The PDK used here is IHP SG13G2 with a modified .lib file: the timing, capacitance and power values were changed, while the .lef, .gds and wire RC files are unchanged. All results below are for the modified .lib, and differ from what the original PDK gives.

File: src/rtl/id_ex_stage_if.sv
// ID/EX boundary bundle: decode-side fields, register bank read data, writeback
// snoop, pipeline control and the registered execute-side fields.
interface id_ex_stage_if #(
    parameter int WIDTH     = 8,
    parameter int ADD_WIDTH = 5,
    parameter int OP_WIDTH  = 4
);
    logic                 id_valid;
    logic [OP_WIDTH-1:0]  id_op;
    logic [ADD_WIDTH-1:0] id_rs1;
    logic [ADD_WIDTH-1:0] id_rs2;
    logic                 id_use_rs2;
    logic [ADD_WIDTH-1:0] id_rd;
    logic                 id_wen;
    logic                 id_mem_read;
    logic [WIDTH-1:0]     id_imm;
    logic [WIDTH-1:0]     rd_data1;
    logic [WIDTH-1:0]     rd_data2;
    logic                 wb_en;
    logic [ADD_WIDTH-1:0] wb_reg;
    logic [WIDTH-1:0]     wb_data;
    logic                 flush;
    logic                 ex_hold;
    logic                 stall;
    logic                 ex_valid;
    logic [OP_WIDTH-1:0]  ex_op;
    logic [WIDTH-1:0]     ex_a;
    logic [WIDTH-1:0]     ex_b;
    logic [WIDTH-1:0]     ex_imm;
    logic [ADD_WIDTH-1:0] ex_rd;
    logic                 ex_wen;
    logic                 ex_mem_read;
    logic [7:0]           stall_cnt;

    modport master (
        output id_valid, id_op, id_rs1, id_rs2, id_use_rs2, id_rd, id_wen,
               id_mem_read, id_imm, rd_data1, rd_data2, wb_en, wb_reg, wb_data,
               flush, ex_hold,
        input  stall, ex_valid, ex_op, ex_a, ex_b, ex_imm, ex_rd, ex_wen,
               ex_mem_read, stall_cnt
    );

    modport slave (
        input  id_valid, id_op, id_rs1, id_rs2, id_use_rs2, id_rd, id_wen,
               id_mem_read, id_imm, rd_data1, rd_data2, wb_en, wb_reg, wb_data,
               flush, ex_hold,
        output stall, ex_valid, ex_op, ex_a, ex_b, ex_imm, ex_rd, ex_wen,
               ex_mem_read, stall_cnt
    );
endinterface

File: src/rtl/id_ex_stage.sv
// ID/EX pipeline register with writeback bypass, load-use bubble insertion,
// flush/hold handling and a saturating hazard-stall counter.
module id_ex_stage #(
    parameter int WIDTH     = 8,
    parameter int ADD_WIDTH = 5,
    parameter int OP_WIDTH  = 4
) (
    input logic           clk,
    input logic           rst_n,
    id_ex_stage_if.slave  bus
);
    logic [WIDTH-1:0]     op_a;
    logic [WIDTH-1:0]     op_b;
    logic                 haz;

    logic                 valid_q;
    logic [OP_WIDTH-1:0]  op_q;
    logic [WIDTH-1:0]     a_q;
    logic [WIDTH-1:0]     b_q;
    logic [WIDTH-1:0]     imm_q;
    logic [ADD_WIDTH-1:0] rd_q;
    logic                 wen_q;
    logic                 mem_read_q;
    logic [7:0]           cnt_q;

    // Register 0 is hard-wired, so a write to it must never be forwarded.
    always_comb begin
        op_a = bus.rd_data1;
        op_b = bus.rd_data2;
        if (bus.wb_en && bus.wb_reg != '0 && bus.wb_reg == bus.id_rs1)
            op_a = bus.wb_data;
        if (bus.wb_en && bus.wb_reg != '0 && bus.wb_reg == bus.id_rs2)
            op_b = bus.wb_data;
    end

    always_comb begin
        haz = bus.id_valid && valid_q && mem_read_q && rd_q != '0 &&
              (rd_q == bus.id_rs1 || (bus.id_use_rs2 && rd_q == bus.id_rs2));
    end

    always_ff @(posedge clk) begin
        if (!rst_n) begin
            valid_q    <= 1'b0;
            op_q       <= '0;
            a_q        <= '0;
            b_q        <= '0;
            imm_q      <= '0;
            rd_q       <= '0;
            wen_q      <= 1'b0;
            mem_read_q <= 1'b0;
            cnt_q      <= '0;
        end else if (bus.flush) begin
            valid_q    <= 1'b0;
            wen_q      <= 1'b0;
            mem_read_q <= 1'b0;
        end else if (bus.ex_hold) begin
            valid_q    <= valid_q;
        end else if (haz) begin
            // Bubble: only the control bits are cleared; data fields are don't-care.
            valid_q    <= 1'b0;
            wen_q      <= 1'b0;
            mem_read_q <= 1'b0;
            if (cnt_q != '1)
                cnt_q <= cnt_q + 8'd1;
        end else begin
            valid_q    <= bus.id_valid;
            op_q       <= bus.id_op;
            a_q        <= op_a;
            b_q        <= op_b;
            imm_q      <= bus.id_imm;
            rd_q       <= bus.id_rd;
            wen_q      <= bus.id_valid && bus.id_wen;
            mem_read_q <= bus.id_valid && bus.id_mem_read;
        end
    end

    assign bus.stall       = rst_n && (haz || bus.ex_hold);
    assign bus.ex_valid    = valid_q;
    assign bus.ex_op       = op_q;
    assign bus.ex_a        = a_q;
    assign bus.ex_b        = b_q;
    assign bus.ex_imm      = imm_q;
    assign bus.ex_rd       = rd_q;
    assign bus.ex_wen      = wen_q;
    assign bus.ex_mem_read = mem_read_q;
    assign bus.stall_cnt   = cnt_q;
endmodule
File: src/flat_wrapper.sv
// flat-port wrapper written by rule: the top's interface ports become plain ports
module id_ex_stage_flat 
#(
    parameter int WIDTH     = 8,
    parameter int ADD_WIDTH = 5,
    parameter int OP_WIDTH  = 4
)
  (clk, rst_n, bus_id_valid, bus_id_op, bus_id_rs1, bus_id_rs2, bus_id_use_rs2, bus_id_rd, bus_id_wen, bus_id_mem_read, bus_id_imm, bus_rd_data1, bus_rd_data2, bus_wb_en, bus_wb_reg, bus_wb_data, bus_flush, bus_ex_hold, bus_stall, bus_ex_valid, bus_ex_op, bus_ex_a, bus_ex_b, bus_ex_imm, bus_ex_rd, bus_ex_wen, bus_ex_mem_read, bus_stall_cnt);
  id_ex_stage_if #(.WIDTH(WIDTH), .ADD_WIDTH(ADD_WIDTH), .OP_WIDTH(OP_WIDTH)) bus_i ();
  input logic clk;
  input logic rst_n;
  input wire logic [$bits(bus_i.id_valid)-1:0] bus_id_valid;
  input wire logic [$bits(bus_i.id_op)-1:0] bus_id_op;
  input wire logic [$bits(bus_i.id_rs1)-1:0] bus_id_rs1;
  input wire logic [$bits(bus_i.id_rs2)-1:0] bus_id_rs2;
  input wire logic [$bits(bus_i.id_use_rs2)-1:0] bus_id_use_rs2;
  input wire logic [$bits(bus_i.id_rd)-1:0] bus_id_rd;
  input wire logic [$bits(bus_i.id_wen)-1:0] bus_id_wen;
  input wire logic [$bits(bus_i.id_mem_read)-1:0] bus_id_mem_read;
  input wire logic [$bits(bus_i.id_imm)-1:0] bus_id_imm;
  input wire logic [$bits(bus_i.rd_data1)-1:0] bus_rd_data1;
  input wire logic [$bits(bus_i.rd_data2)-1:0] bus_rd_data2;
  input wire logic [$bits(bus_i.wb_en)-1:0] bus_wb_en;
  input wire logic [$bits(bus_i.wb_reg)-1:0] bus_wb_reg;
  input wire logic [$bits(bus_i.wb_data)-1:0] bus_wb_data;
  input wire logic [$bits(bus_i.flush)-1:0] bus_flush;
  input wire logic [$bits(bus_i.ex_hold)-1:0] bus_ex_hold;
  output wire logic [$bits(bus_i.stall)-1:0] bus_stall;
  output wire logic [$bits(bus_i.ex_valid)-1:0] bus_ex_valid;
  output wire logic [$bits(bus_i.ex_op)-1:0] bus_ex_op;
  output wire logic [$bits(bus_i.ex_a)-1:0] bus_ex_a;
  output wire logic [$bits(bus_i.ex_b)-1:0] bus_ex_b;
  output wire logic [$bits(bus_i.ex_imm)-1:0] bus_ex_imm;
  output wire logic [$bits(bus_i.ex_rd)-1:0] bus_ex_rd;
  output wire logic [$bits(bus_i.ex_wen)-1:0] bus_ex_wen;
  output wire logic [$bits(bus_i.ex_mem_read)-1:0] bus_ex_mem_read;
  output wire logic [$bits(bus_i.stall_cnt)-1:0] bus_stall_cnt;
  assign bus_i.id_valid = bus_id_valid;
  assign bus_i.id_op = bus_id_op;
  assign bus_i.id_rs1 = bus_id_rs1;
  assign bus_i.id_rs2 = bus_id_rs2;
  assign bus_i.id_use_rs2 = bus_id_use_rs2;
  assign bus_i.id_rd = bus_id_rd;
  assign bus_i.id_wen = bus_id_wen;
  assign bus_i.id_mem_read = bus_id_mem_read;
  assign bus_i.id_imm = bus_id_imm;
  assign bus_i.rd_data1 = bus_rd_data1;
  assign bus_i.rd_data2 = bus_rd_data2;
  assign bus_i.wb_en = bus_wb_en;
  assign bus_i.wb_reg = bus_wb_reg;
  assign bus_i.wb_data = bus_wb_data;
  assign bus_i.flush = bus_flush;
  assign bus_i.ex_hold = bus_ex_hold;
  assign bus_stall = bus_i.stall;
  assign bus_ex_valid = bus_i.ex_valid;
  assign bus_ex_op = bus_i.ex_op;
  assign bus_ex_a = bus_i.ex_a;
  assign bus_ex_b = bus_i.ex_b;
  assign bus_ex_imm = bus_i.ex_imm;
  assign bus_ex_rd = bus_i.ex_rd;
  assign bus_ex_wen = bus_i.ex_wen;
  assign bus_ex_mem_read = bus_i.ex_mem_read;
  assign bus_stall_cnt = bus_i.stall_cnt;
  id_ex_stage #(.WIDTH(WIDTH), .ADD_WIDTH(ADD_WIDTH), .OP_WIDTH(OP_WIDTH)) u_core (.clk(clk), .rst_n(rst_n), .bus(bus_i));
endmodule
File: config.mk
export PLATFORM = ihp-sg13g2
export DESIGN_NAME = id_ex_stage_flat
export DESIGN_NICKNAME = d
export VERILOG_FILES = /design/src/rtl/id_ex_stage_if.sv /design/src/rtl/id_ex_stage.sv /design/src/flat_wrapper.sv
export SDC_FILE = /design/constraint.sdc
export NUM_CORES = 1
export LEC_CHECK = 0
export ABC_AREA = 1
export BUFFER_PORTS_ARGS = -buffer_cell sg13g2_buf_2
export CAP_MARGIN = 20
export CORE_ASPECT_RATIO = 0.5
export CORE_MARGIN = 20
export CORE_UTILIZATION = 51
export DETAILED_ROUTE_END_ITERATION = 7
export GPL_ROUTABILITY_DRIVEN = 0
export LIB_FILES = /design/modified/sg13g2_stdcell_typ_1p20V_25C.lib
export PLACE_DENSITY = 0.82
export SYNTH_ARGS = -nofsm -noshare
export SYNTH_HDL_FRONTEND = slang
export SYNTH_SLANG_ARGS = --single-unit
export TNS_END_PERCENT = 10
File: constraint.sdc
create_clock -name clk -period 2.54 [get_ports clk]
set_clock_uncertainty 0.15 [all_clocks]
set_input_delay 0.508 -clock clk [delete_from_list [all_inputs] [get_ports clk]]
set_output_delay 0.508 -clock clk [all_outputs]
set_load 0.005 [all_outputs]
File: ihp-sg13g2_excerpts/config.mk
# Excerpt of ihp-sg13g2/config.mk
# The design's config.mk overrides what is set with ?=.
export DONT_USE_CELLS += \
sg13g2_lgcp_1 \
sg13g2_sighold \
sg13g2_slgcp_1 \
sg13g2_dfrbp_2
export IO_PLACER_V ?= Metal2
export IO_PLACER_H ?= Metal3
export MIN_ROUTING_LAYER    ?= Metal2
export MAX_ROUTING_LAYER    ?= Metal5
File: ihp-sg13g2_excerpts/tech.lef
# Excerpt of ihp-sg13g2/lef/sg13g2_tech.lef
LAYER Metal1
  TYPE ROUTING ;
  DIRECTION HORIZONTAL ;
  PITCH 0.42 ;
  WIDTH 0.16 ;
END Metal1
LAYER Metal2
  TYPE ROUTING ;
  DIRECTION VERTICAL ;
  PITCH 0.48 ;
  WIDTH 0.20 ;
END Metal2
LAYER Metal3
  TYPE ROUTING ;
  DIRECTION HORIZONTAL ;
  PITCH 0.42 ;
  WIDTH 0.20 ;
END Metal3
LAYER Metal4
  TYPE ROUTING ;
  DIRECTION VERTICAL ;
  PITCH 0.48 ;
  WIDTH 0.20 ;
END Metal4
LAYER Metal5
  TYPE ROUTING ;
  DIRECTION HORIZONTAL ;
  PITCH 0.42 ;
  WIDTH 0.20 ;
END Metal5
# Excerpt of ihp-sg13g2/lef/sg13g2_stdcell.lef
SITE CoreSite
  CLASS CORE ;
  SIZE 0.48 BY 3.78 ;
END CoreSite
File: ihp-sg13g2_excerpts/setRC.tcl
# Excerpt of ihp-sg13g2/setRC.tcl
# kohm/um and pF/um, for estimates until the routed wires are extracted.
set_layer_rc -layer Metal2 -resistance 2.53519E-03 -capacitance 1.69121E-04
set_layer_rc -layer Metal3 -resistance 1.54329E-03 -capacitance 1.82832E-04
set_layer_rc -layer Metal4 -resistance 6.31424E-04 -capacitance 1.66454E-04
set_layer_rc -layer Metal5 -resistance 6.84051E-04 -capacitance 8.57431E-05
set_wire_rc -signal -resistance 2.07259E-03 -capacitance 1.73072E-04
set_wire_rc -clock -resistance 2.48603E-03 -capacitance 1.44812E-04
File: ihp-sg13g2_excerpts/modified/cells.lib
/* Modified .lib (not the original IHP SG13G2 values) */
/* An excerpt, not the whole library; the values are the modified ones that the flow read. Cells:
   for some kinds of gate, the type with the most total area after synthesis of the first run. Some
   cells of the worst setup path after layout of the first run are included. Some of that path's
   arcs have their delay table, with only the index points near the path's slews and loads. The
   other tables are samples, cut to their first index points. Other cells, attributes and tables are
   omitted. */
/* /design/modified/sg13g2_stdcell_typ_1p20V_25C.lib (modified) */
library (sg13g2_stdcell_typ_1p20V_25C) {
  delay_model : table_lookup;
  capacitive_load_unit (1,pf);
  leakage_power_unit : "1pW";
  time_unit : "1ns";
  voltage_unit : "1V";
  nom_voltage : 1.2;
  power_lut_template (POWER_7x7ds1) {
    variable_1 : input_transition_time;
    variable_2 : total_output_net_capacitance;
  }
  lu_table_template (TIMING_DELAY_7x7ds1) {
    variable_1 : input_net_transition;
    variable_2 : total_output_net_capacitance;
  }
  power_lut_template (passive_POWER_7x1ds1) {
    variable_1 : input_transition_time;
  }
  cell (sg13g2_a21oi_1) {
    area : 9.072;
    cell_leakage_power : 62.9624;
    pin (Y) {
      direction : "output";
      function : "!((A1*A2)+B1)";
      internal_power () {
        related_pin : "B1";
        rise_power (POWER_7x7ds1) {
          index_1 ("0.0186, 0.0966");
          index_2 ("0.001, 0.0234");
          values ( \
            "0.00275597, 0.00330585", \
            "0.00268293, 0.00300001" \
          );
        }
      }
    }
    pin (A1) {
      direction : "input";
      capacitance : 0.00331531;
    }
    pin (A2) {
      direction : "input";
      capacitance : 0.00335444;
    }
    pin (B1) {
      direction : "input";
      capacitance : 0.00316612;
    }
  }
  cell (sg13g2_a21oi_2) {
    area : 14.5152;
    pin (Y) {
      direction : "output";
      function : "!((A1*A2)+B1)";
      timing () {
        related_pin : "A1";
        timing_sense : negative_unate;
        timing_type : combinational;
        cell_rise (TIMING_DELAY_7x7ds1) {
          index_1 ("0.0186, 0.0966");
          index_2 ("0.001, 0.0468");
          values ( \
            "0.0439699, 0.183876", \
            "0.0693168, 0.21722" \
          );
        }
      }
    }
    pin (A1) {
      direction : "input";
      capacitance : 0.00639434;
    }
    pin (A2) {
      direction : "input";
      capacitance : 0.00668831;
    }
    pin (B1) {
      direction : "input";
      capacitance : 0.00620412;
    }
  }
  cell (sg13g2_and2_1) {
    area : 9.072;
    cell_leakage_power : 88.0704;
    pin (X) {
      direction : "output";
      function : "(A*B)";
      timing () {
        related_pin : "A";
        timing_sense : positive_unate;
        timing_type : combinational;
        cell_rise (TIMING_DELAY_7x7ds1) {
          index_1 ("0.0186, 0.0966");
          index_2 ("0.001, 0.0234");
          values ( \
            "0.0689494, 0.140485", \
            "0.102427, 0.174975" \
          );
        }
      }
    }
    pin (A) {
      direction : "input";
      capacitance : 0.00282224;
    }
    pin (B) {
      direction : "input";
      capacitance : 0.00281509;
    }
  }
  cell (sg13g2_buf_2) {
    area : 9.072;
    pin (X) {
      direction : "output";
      function : "A";
      timing () {
        related_pin : "A";
        timing_sense : positive_unate;
        timing_type : combinational;
        cell_rise (TIMING_DELAY_7x7ds1) {
          index_1 ("0.0186, 0.0966");
          index_2 ("0.001, 0.0468");
          values ( \
            "0.0958768, 0.215805", \
            "0.159899, 0.281676" \
          );
        }
      }
    }
    pin (A) {
      direction : "input";
      capacitance : 0.00377173;
    }
  }
  cell (sg13g2_buf_8) {
    area : 23.5872;
    cell_leakage_power : 311.711;
    pin (X) {
      direction : "output";
      function : "A";
    }
    pin (A) {
      direction : "input";
      capacitance : 0.0123347;
    }
  }
  cell (sg13g2_dfrbpq_1) {
    area : 48.9888;
    cell_leakage_power : 275.679;
    pin (Q) {
      direction : "output";
      function : "IQ";
    }
    pin (CLK) {
      direction : "input";
      capacitance : 0.00321283;
      internal_power () {
        rise_power (passive_POWER_7x1ds1) {
          index_1 ("0.0186, 0.0966");
          values ( \
            "0.0124829, 0.0120464" \
          );
        }
      }
    }
    pin (D) {
      direction : "input";
      capacitance : 0.00164676;
    }
    pin (RESET_B) {
      direction : "input";
      capacitance : 0.00590053;
    }
    ff (IQ,IQN) {
      clear : "RESET_B'";
      clocked_on : "CLK";
      next_state : "D";
    }
  }
  cell (sg13g2_dfrbpq_2) {
    area : 50.8032;
    pin (Q) {
      direction : "output";
      function : "IQ";
      timing () {
        related_pin : "CLK";
        timing_sense : non_unate;
        timing_type : rising_edge;
        cell_rise (TIMING_DELAY_7x7ds1) {
          index_1 ("0.0186, 0.0966, 0.174");
          index_2 ("0.001, 0.0468");
          values ( \
            "0.278015, 0.397147", \
            "0.340346, 0.459463", \
            "0.382987, 0.502077" \
          );
        }
      }
    }
    pin (CLK) {
      direction : "input";
      capacitance : 0.00322371;
    }
    pin (D) {
      direction : "input";
      capacitance : 0.001651;
    }
    pin (RESET_B) {
      direction : "input";
      capacitance : 0.00595164;
    }
    ff (IQ,IQN) {
      clear : "RESET_B'";
      clocked_on : "CLK";
      next_state : "D";
    }
  }
  cell (sg13g2_inv_1) {
    area : 5.4432;
    cell_leakage_power : 27.0914;
    pin (Y) {
      direction : "output";
      function : "!(A)";
    }
    pin (A) {
      direction : "input";
      capacitance : 0.00412913;
    }
  }
  cell (sg13g2_inv_2) {
    area : 7.2576;
    pin (Y) {
      direction : "output";
      function : "!(A)";
      timing () {
        related_pin : "A";
        timing_sense : negative_unate;
        timing_type : combinational;
        cell_fall (TIMING_DELAY_7x7ds1) {
          index_1 ("0.0966, 0.174");
          index_2 ("0.001, 0.0468");
          values ( \
            "0.0554333, 0.189943", \
            "0.0695988, 0.244928" \
          );
        }
      }
    }
    pin (A) {
      direction : "input";
      capacitance : 0.00817183;
    }
  }
  cell (sg13g2_nand2_1) {
    area : 7.2576;
    cell_leakage_power : 43.0602;
    pin (Y) {
      direction : "output";
      function : "!(A*B)";
      timing () {
        related_pin : "A";
        timing_sense : negative_unate;
        timing_type : combinational;
        cell_fall (TIMING_DELAY_7x7ds1) {
          index_1 ("0.0186, 0.0966, 0.174");
          index_2 ("0.001, 0.0234");
          values ( \
            "0.0331642, 0.136556", \
            "0.0582243, 0.182159", \
            "0.07235, 0.221318" \
          );
        }
      }
      internal_power () {
        related_pin : "B";
        rise_power (POWER_7x7ds1) {
          index_1 ("0.0186, 0.0966, 0.174");
          index_2 ("0.001, 0.0234");
          values ( \
            "0.00191815, 0.00206323", \
            "0.00176814, 0.00192937", \
            "0.00188254, 0.00186873" \
          );
        }
      }
    }
    pin (A) {
      direction : "input";
      capacitance : 0.00349198;
    }
    pin (B) {
      direction : "input";
      capacitance : 0.00360353;
    }
  }
  cell (sg13g2_nor2_1) {
    area : 7.2576;
    cell_leakage_power : 73.8019;
    pin (Y) {
      direction : "output";
      function : "!(A+B)";
      timing () {
        related_pin : "B";
        timing_sense : negative_unate;
        timing_type : combinational;
        cell_rise (TIMING_DELAY_7x7ds1) {
          index_1 ("0.0186, 0.0966");
          index_2 ("0.001, 0.0234");
          values ( \
            "0.0404058, 0.191388", \
            "0.0664829, 0.231634" \
          );
        }
      }
    }
    pin (A) {
      direction : "input";
      capacitance : 0.00316231;
    }
    pin (B) {
      direction : "input";
      capacitance : 0.00303582;
    }
  }
  cell (sg13g2_tiehi) {
    area : 7.2576;
    cell_leakage_power : 26.7104;
    pin (L_HI) {
      direction : "output";
      function : "1";
    }
  }
  cell (sg13g2_xor2_1) {
    area : 14.5152;
    cell_leakage_power : 105.346;
    pin (X) {
      direction : "output";
      function : "(A^B)";
      timing () {
        related_pin : "A";
        timing_sense : non_unate;
        timing_type : combinational;
        cell_rise (TIMING_DELAY_7x7ds1) {
          index_1 ("0.0186, 0.0966");
          index_2 ("0.001, 0.0234, 0.039");
          values ( \
            "0.0786931, 0.255494, 0.376584", \
            "0.117035, 0.299848, 0.421332" \
          );
        }
      }
    }
    pin (A) {
      direction : "input";
      capacitance : 0.00608999;
    }
    pin (B) {
      direction : "input";
      capacitance : 0.00544375;
    }
  }
}
# results with the modified .lib
## Cells and area after synthesis of the first run, for the excerpt's cell types

Instances and area:

| library cell | count | area (sq um) |
|---|---|---|
| dfrbpq_1 | 44 | 2155.5 |
| nand2_1 | 120 | 870.9 |
| a21oi_1 | 49 | 444.5 |
| xor2_1 | 13 | 188.7 |
| nor2_1 | 12 | 87.1 |
| buf_8 | 3 | 70.8 |
| a21oi_2 | 3 | 43.5 |
| inv_1 | 7 | 38.1 |
| inv_2 | 4 | 29.0 |
| and2_1 | 3 | 27.2 |
| buf_2 | 3 | 27.2 |
| tiehi | 1 | 7.3 |
| other types (14) | 69 | 731.2 |
| total | 331 | 4721.1 |

## Worst setup path after layout of the first run, arc by arc

Extracted parasitics: loads include the wires, and delays are computed at the effective capacitance, not at the whole load.

- Path kind: flip-flop to output port
- Clock arrival at the launching flip-flop: 0.4721 ns

Arcs:

| library cell | arc | edges | wire delay to the input (ns) | slew at the input (ns) | fanout | output load (pF) | cell delay (ns) |
|---|---|---|---|---|---|---|---|
| dfrbpq_2 | CLK->Q | rise->rise | 0.0000 | 0.0827 | 5 | 0.0324 | 0.4105 |
| inv_2 | A->Y | rise->fall | 0.0006 | 0.1269 | 2 | 0.0111 | 0.0940 |
| nand2_2 | A->Y | fall->rise | 0.0001 | 0.0641 | 1 | 0.0065 | 0.0450 |
| nand2_1 | A->Y | rise->fall | 0.0001 | 0.0390 | 1 | 0.0057 | 0.0623 |
| nor2_1 | B->Y | fall->rise | 0.0001 | 0.0512 | 1 | 0.0053 | 0.0817 |
| nand3_1 | A->Y | rise->fall | 0.0000 | 0.0748 | 1 | 0.0079 | 0.1174 |
| nand2_2 | B->Y | fall->rise | 0.0001 | 0.1021 | 2 | 0.0134 | 0.0802 |
| nand2_2 | A->Y | rise->fall | 0.0002 | 0.0586 | 2 | 0.0128 | 0.0738 |
| a21oi_2 | A1->Y | fall->rise | 0.0001 | 0.0598 | 1 | 0.0054 | 0.0712 |
| buf_2 | A->X | rise->rise | 0.0000 | 0.0613 | 1 | 0.0118 | 0.1594 |

- Arrival time: 1.6692 ns
- Data required time: 1.8820 ns
- Setup slack: 0.2128 ns

# results with the modified .lib
==> results of run 1 <==
area by class of cell:
type | count | area (um^2) | share of cell area
multi-input combinational | 260 | 2297 | 0.3672
sequential | 44 | 2165 | 0.3460
timing repair buffer | 135 | 1219 | 0.1949
tie | 44 | 319.3 | 0.05104
clock buffer | 13 | 159.7 | 0.02552
inverter | 13 | 96.16 | 0.01537
synth_stat cells (4+ instances only):
cell type	n
nand2_1	120
inv_2	4
buf_1	4
a21oi_1	49
dfrbpq_1	44
xor2_1	13
inv_1	7
nor2_1	12
nand2_2	7
nand2b_1	6
nand3_1	16
nand4_1	16
worst min-delay path by stage:
stage / endpoint / cells past startpoint / startpoint
detailed placement: u_core.bus.ex_wen$_SDFFE_PP0N_ / 2 / u_core.bus.ex_wen$_SDFFE_PP0N_
CTS: u_core.bus.ex_imm[3]$_SDFFE_PN0P_ / 3 / bus_id_imm[3]
finish: u_core.bus.ex_rd[0]$_SDFFE_PN0P_ / 3 / bus_id_rd[0]
floorplan: u_core.bus.ex_wen$_SDFFE_PP0N_ / 2 / u_core.bus.ex_wen$_SDFFE_PP0N_
global placement: u_core.bus.ex_wen$_SDFFE_PP0N_ / 2 / u_core.bus.ex_wen$_SDFFE_PP0N_
global route: u_core.bus.ex_rd[2]$_SDFFE_PN0P_ / 3 / bus_id_rd[2]
sequential cells by signal (all words and copies together) (netlist names):
name and count:
u_core.bus.ex_wen 1, u_core.bus.ex_imm 8, u_core.bus.stall_cnt 8, u_core.bus.ex_mem_read 1, u_core.bus.ex_b 8, u_core.bus.ex_a 8, u_core.bus.ex_op 4, u_core.bus.ex_rd 5
u_core.bus.ex_valid 1
critical path: stages (launching register included):
cell and delay, ns:
dfrbpq_2 0.41, inv_2 0.09, nand2_2 0.04, nand2_1 0.06
nor2_1 0.08, nand3_1 0.12, nand2_2 0.08, nand2_2 0.07
a21oi_2 0.07, buf_2 0.16
timing repair:
| item | 4_1_cts | 5_1_grt |
|---|---|---|
| gates resized for setup | 0 | 6 |
| setup buffers | 0 | 1 |
| endpoints found under the setup margin | 0 | 1 |
cell families after synthesis:
group,count (synthesis),synth area share
simple gates,192,0.3328
other cells,1,0.001537
buf+inv,26,0.05650
flops,44,0.4566
compound gates,52,0.1034
xor+xnor,16,0.04919
metal layers:
metal | GRT usage | share of wire | up-vias
Metal5 | 0 | 0 | -
Metal4 | 0 | 0.012 | 0
Metal3 | 0.1186 | 0.41 | 37
Metal2 | 0.2098 | 0.58 | 1090
Metal1 | - | - | 1431
layout by cell type (no fill, tap or decap), types with 4 or more instances in the layout:
cell	count
xor2_1	13
buf_4	10
inv_2	4
dfrbpq_1	39
nand2_1	120
nand2_2	7
nand2b_1	6
nand4_1	16
dfrbpq_2	5
buf_1	26
nand3_1	16
nor2_1	12
tiehi	44
buf_2	110
a21oi_2	4
inv_1	7
a21oi_1	48
through the flow:
step | total power, mW | hold slack [ns] | area, um^2 | utilization | instances
finish | 1.637 | 0.1198 | 6256 | 0.7167 | 509
global route | 1.694 | 0.07209 | 6256 | 0.7167 | 509
CTS | 1.646 | 0.09621 | 6227 | 0.7134 | 508
detailed placement | 1.302 | 0.3063 | 6067 | 0.6951 | 495
global placement | 1.300 | 0.3063 | 6067 | 0.6951 | 495
floorplan | 1.209 | 0.2879 | 5033 | - | 374
power groups by stage:
stage / logic (mW) / registers (mW) / clock network [mW]
final: 0.188 / 1.09 / 0.358
after global routing: 0.208 / 1.09 / 0.396
after CTS: 0.187 / 1.09 / 0.370
after detailed placement: 0.187 / 1.12 / 0
after global placement: 0.184 / 1.12 / 0
after floorplan: 0.0966 / 1.11 / 0
==> flow_summary_export.csv, run 1 <==
group,metric,value,unit
synthesis,yosys_warnings,1,
cts,clock_latency,0.48,ns
synthesis,synth_cell_types,26,
power,p_int,1.350,mW
synthesis,yosysSeqAreaShare,0.4566,
die,placementRows,17,
setup_path,endpoint_kind,"primary output",
sta,postLayoutSetupSlackWorst,0.2128,ns
power,clkPwrFrac,0.219,
setup_path,r2r_setup_slack,0.26,ns
setup_path,critical_path_required,1.88,ns
power,power_density,261.7,mW/mm^2
die,io_pins,110,
final_layout,syn2layout_area_growth,32.51,%
grt,grt_pass1_wl,17.16,mm
final_layout,fillCellCount,470,
synthesis,netlist_instances,331,
placement,dp_hpwl,9.233,mm
power,netSwitchingPower,0.2872,mW
final_layout,layout-drive-gt1-share,0.2967,
grt,grt_pass1_vias,2659,
power,p_leak,87.68,nW
final_layout,nets,572,
cts,clockRootBuffer,"buf_4",
die,taps,0,
hold_path,hold_path_class,"in -> reg",
synthesis,synth-seq-cells,44,
routing,drt-total-wl,11.07,mm
routing,metal3_length,4.503,mm
cts,clock_sinks,44,
sta,post-route-period-util,0.9162,
cts,clock_path_buffers,2,
cts,cts_hold_buf,0,
sta,min_period,2.327,ns
synthesis,avgSynthCellArea,14.26,um^2
cts,cts_buffers,9,
power,vdd_ir_drop_max,6805,uV
power,p_comb_frac,0.115,
sta,final_max_slew_viol_count,0,
routing,drc,0,
sta,fmax,0.4297,GHz
routing,num_vias,2558,
routing,ant_nets,0,
setup_path,reg2reg_to,"u_core.bus.ex_imm[6]$_SDFFE_PN0P_",
setup_path,criticalPathCategory,"reg -> out",
routing,wl_metal2,6.437,mm
routing,viasPerCell,5.026,
run_status,status,"finished, final reports clean",
sta,tightest_slew,0.4082,ns
power,p_seq_frac,0.666,
sta,final_hold_viol_count,0,
routing,wl_per_cell,21.75,um
sta,relSlewSlack,0.8372,
sta,finalSetupViolCount,0,
final_layout,num_antenna_cells,0,
die,die_y,108.0,um
cts,cts_max_level,3,
sta,rsz0062_at_grt,"no",
routing,dr.pass1.iters,4,
placement,post-place-ws,0.1208,ns
routing,drtIter0Drc,95,
grt,grt_max_degree,9,
die,die_area,0.01902,mm^2
setup_path,startpoint,"u_core.bus.ex_rd[1]$_SDFFE_PN0P_",
die,core,0.008729,mm^2
synthesis,synth_top_cell_by_area,"dfrbpq_1",
setup_path,worstPathArrival,1.67,ns
sta,drv_fanout,0,
sta,setup_tns,0,ns
power,netSwitchingFraction,0.1755,
setup_path,r2r_start,"u_core.bus.ex_rd[0]$_SDFFE_PN0P_",
synthesis,syn_area,0.004721,mm^2
setup_path,cp-endpoint,"bus_stall",
setup_path,crit_fanout,5,
die,dieWidth,176.1,um
routing,dr_wl_metal4,129,um
grt,grt_usage,0.07952,
cts,cts_tree,"done",
grt,antenna_found_initial,0,
synthesis,synth-main-ff-cell,"dfrbpq_1",
setup_path,startpoint_type,"register",
job,drv_cap,0,
die,start_util,0.5408,
setup_path,r2r_cells,12,
synthesis,synth.area.top_cells,"dfrbpq_1 46%, nand2_1 18%, a21oi_1 9.4%, xor2_1 4.0%, nand4_1 3.7%",
grt,grt_remaining_overflow,0,
synthesis,synth_top_area_share,0.4566,
cts,clkTransAtPathRegs,0.09,ns
placement,io_buffers,109,
Power figures use the tool's default switching activity.
==> run 2, diff against run 1 <==
--- a/config.mk
+++ b/config.mk
@@ -8,7 +8,7 @@
 export ABC_AREA = 1
 export BUFFER_PORTS_ARGS = -buffer_cell sg13g2_buf_2
 export CAP_MARGIN = 20
-export CORE_ASPECT_RATIO = 0.5
+export CORE_ASPECT_RATIO = 0.9
 export CORE_MARGIN = 20
 export CORE_UTILIZATION = 51
 export DETAILED_ROUTE_END_ITERATION = 7
# results with the modified .lib
==> flow_summary_export.csv, run 2 (same netlist as run 1, synthesis figures left out) <==
group,metric,value,unit
power,vdd_ir_drop_max,3468,uV
die,die_area,0.01856,mm^2
die,io_pins,110,
grt,grt_usage,0.08523,
die,taps,0,
placement,dp_hpwl,9.816,mm
cts,clock_latency,0.47,ns
grt,grt_pass1_wl,17.65,mm
final_layout,seq_area,0.002165,mm^2
power,p_total,1.643,mW
cts,clkTransAtPathRegs,0.09,ns
placement,dp.cells,493,
grt,grt_pass1_vias,2669,
final_layout,final-instance-count-excl-fill,509,
die,die_y,131.3,um
sta,setup_tns,0,ns
final_layout,layout-drive-gt1-share,0.2986,
sta,post-route-period-util,0.9442,
final_layout,final_area,0.006247,mm^2
setup_path,startpoint_type,"register",
setup_path,r2r_cells,11,
cts,clockRootBuffer,"buf_4",
sta,drv_fanout,0,
placement,io_buffers,109,
final_layout,multi_input_area,0.002308,mm^2
cts,clock_sinks,44,
die,placementRows,23,
grt,grt_remaining_overflow,0,
die,start_util,0.5387,
cts,cts_buffers,9,
sta,relSlewSlack,0.8396,
final_layout,fillCellCount,461,
routing,metal3_length,5.402,mm
routing,dr_wl_metal4,298,um
run_status,status,"finished, final reports clean",
final_layout,num_antenna_cells,0,
routing,wl_per_cell,22.98,um
setup_path,critical_path_required,1.88,ns
setup_path,reg2reg_to,"u_core.bus.ex_b[6]$_SDFFE_PN0P_",
routing,drc,0,
grt,grt_max_degree,9,
final_layout,syn2layout_area_growth,32.32,%
sta,fmax,0.4170,GHz
cts,cts_tree,"done",
sta,final_max_slew_viol_count,0,
setup_path,r2r_setup_slack,0.21,ns
routing,viasPerCell,5.248,
final_layout,final_cell_mix,"119 x nand2_1, 110 x buf_2, 48 x a21oi_1, 44 x tiehi, 39 x dfrbpq_1",
setup_path,worstPathArrival,1.74,ns
hold_path,hold_path_class,"in -> reg",
routing,drt-total-wl,11.70,mm
final_layout,final_common_cell,"nand2_1",
job,drv_cap,0,
die,dieWidth,141.4,um
sta,finalSetupViolCount,0,
power,power_density,263.0,mW/mm^2
routing,ant_nets,0,
setup_path,r2r_start,"u_core.bus.ex_rd[1]$_SDFFE_PN0P_",
final_layout,nets,572,
sta,min_period,2.398,ns
cts,cts_hold_buf,0,
cts,cts_max_level,3,
hold_path,min_from,"bus_id_rd[0]",
setup_path,criticalPathCategory,"reg -> out",
routing,drtIter0Drc,152,
power,p_leak,88.90,nW
sta,tightest_slew,0.4022,ns
setup_path,crit_fanout,5,
sta,final_hold_viol_count,0,
routing,num_vias,2671,
routing,wl_metal2,5.996,mm
setup_path,endpoint_kind,"primary output",
cts,clock_path_buffers,2,
die,core,0.008764,mm^2
placement,placed_cell_area,0.006035,mm^2
routing,dr.pass1.iters,4,
hold_path,worst_hold_path.num_cells,3,
grt,antenna_found_initial,0,
hold_path,hold_end,"u_core.bus.ex_rd[0]$_SDFFE_PN0P_",
-- run 2: worst max path at each step --
stage	to	depth (start not counted)	start
after global routing	bus_stall	9	u_core.bus.ex_rd[1]$_SDFFE_PN0P_
final	bus_stall	9	u_core.bus.ex_rd[1]$_SDFFE_PN0P_
after global placement	u_core.bus.ex_a[5]$_SDFFE_PN0P_	11	bus_id_rs2[2]
after detailed placement	u_core.bus.ex_op[0]$_SDFFE_PN0P_	13	bus_id_rs1[4]
after floorplan	u_core.bus.ex_rd[2]$_SDFFE_PN0P_	11	bus_id_rs2[4]
after CTS	bus_stall	9	u_core.bus.ex_rd[1]$_SDFFE_PN0P_
-- run 2: metrics by stage --
stage                     hold WS (ns)    util  setup slack (ns)
after floorplan                 0.2879       -            0.6372
after global placement          0.3022  0.6886            0.2567
after detailed placement        0.3129  0.6886            0.1888
after CTS                      0.09603  0.7072          0.003062
after global routing           0.07692  0.7128          -0.03926
final                           0.1235  0.7128            0.1418
-- run 2: routing by layer --
metal	vias up	track usage	part of all wire
Metal5	-	0	0
Metal4	0	0	0.025
Metal3	56	0.1409	0.46
Metal2	1189	0.2071	0.51
Metal1	1426	-	-
-- run 2: repair_timing --
action / 4_1_cts / 5_1_grt
setup buffers: 0 / 3
resized for setup: 2 / 9
gates cloned: 0 / 0
setup endpoints to repair: 1 / 1
pin swaps: 0 / 2
endpoints found under the hold margin: 0 / 0
-- run 2: area by class of cell --
class                   instances  share of cell area
clock buffers                  13             0.02556
inverters                      13             0.01597
tie cells                      44             0.05112
flip-flops and latches         44              0.3465
multi-input cells             260              0.3694
repair buffers                135              0.1914
-- run 2: report_power, final --
part | internal [mW] | total, mW | switching [mW]
Clock | 0.182 | 0.361 | 0.178
Sequential | 1.08 | 1.09 | 0.0135
Combinational | 0.0878 | 0.190 | 0.102
Total | 1.35 | 1.64 | 0.294
-- run 2: critical path, cell delays in order (launching register included) --
cell and delay [ns]:
dfrbpq_2 0.44, inv_2 0.10, nand2_2 0.05, nand2_1 0.07, nor2_1 0.08, nand3_1 0.12, nand2_2 0.08, nand2_2 0.08
a21oi_2 0.07, buf_2 0.17
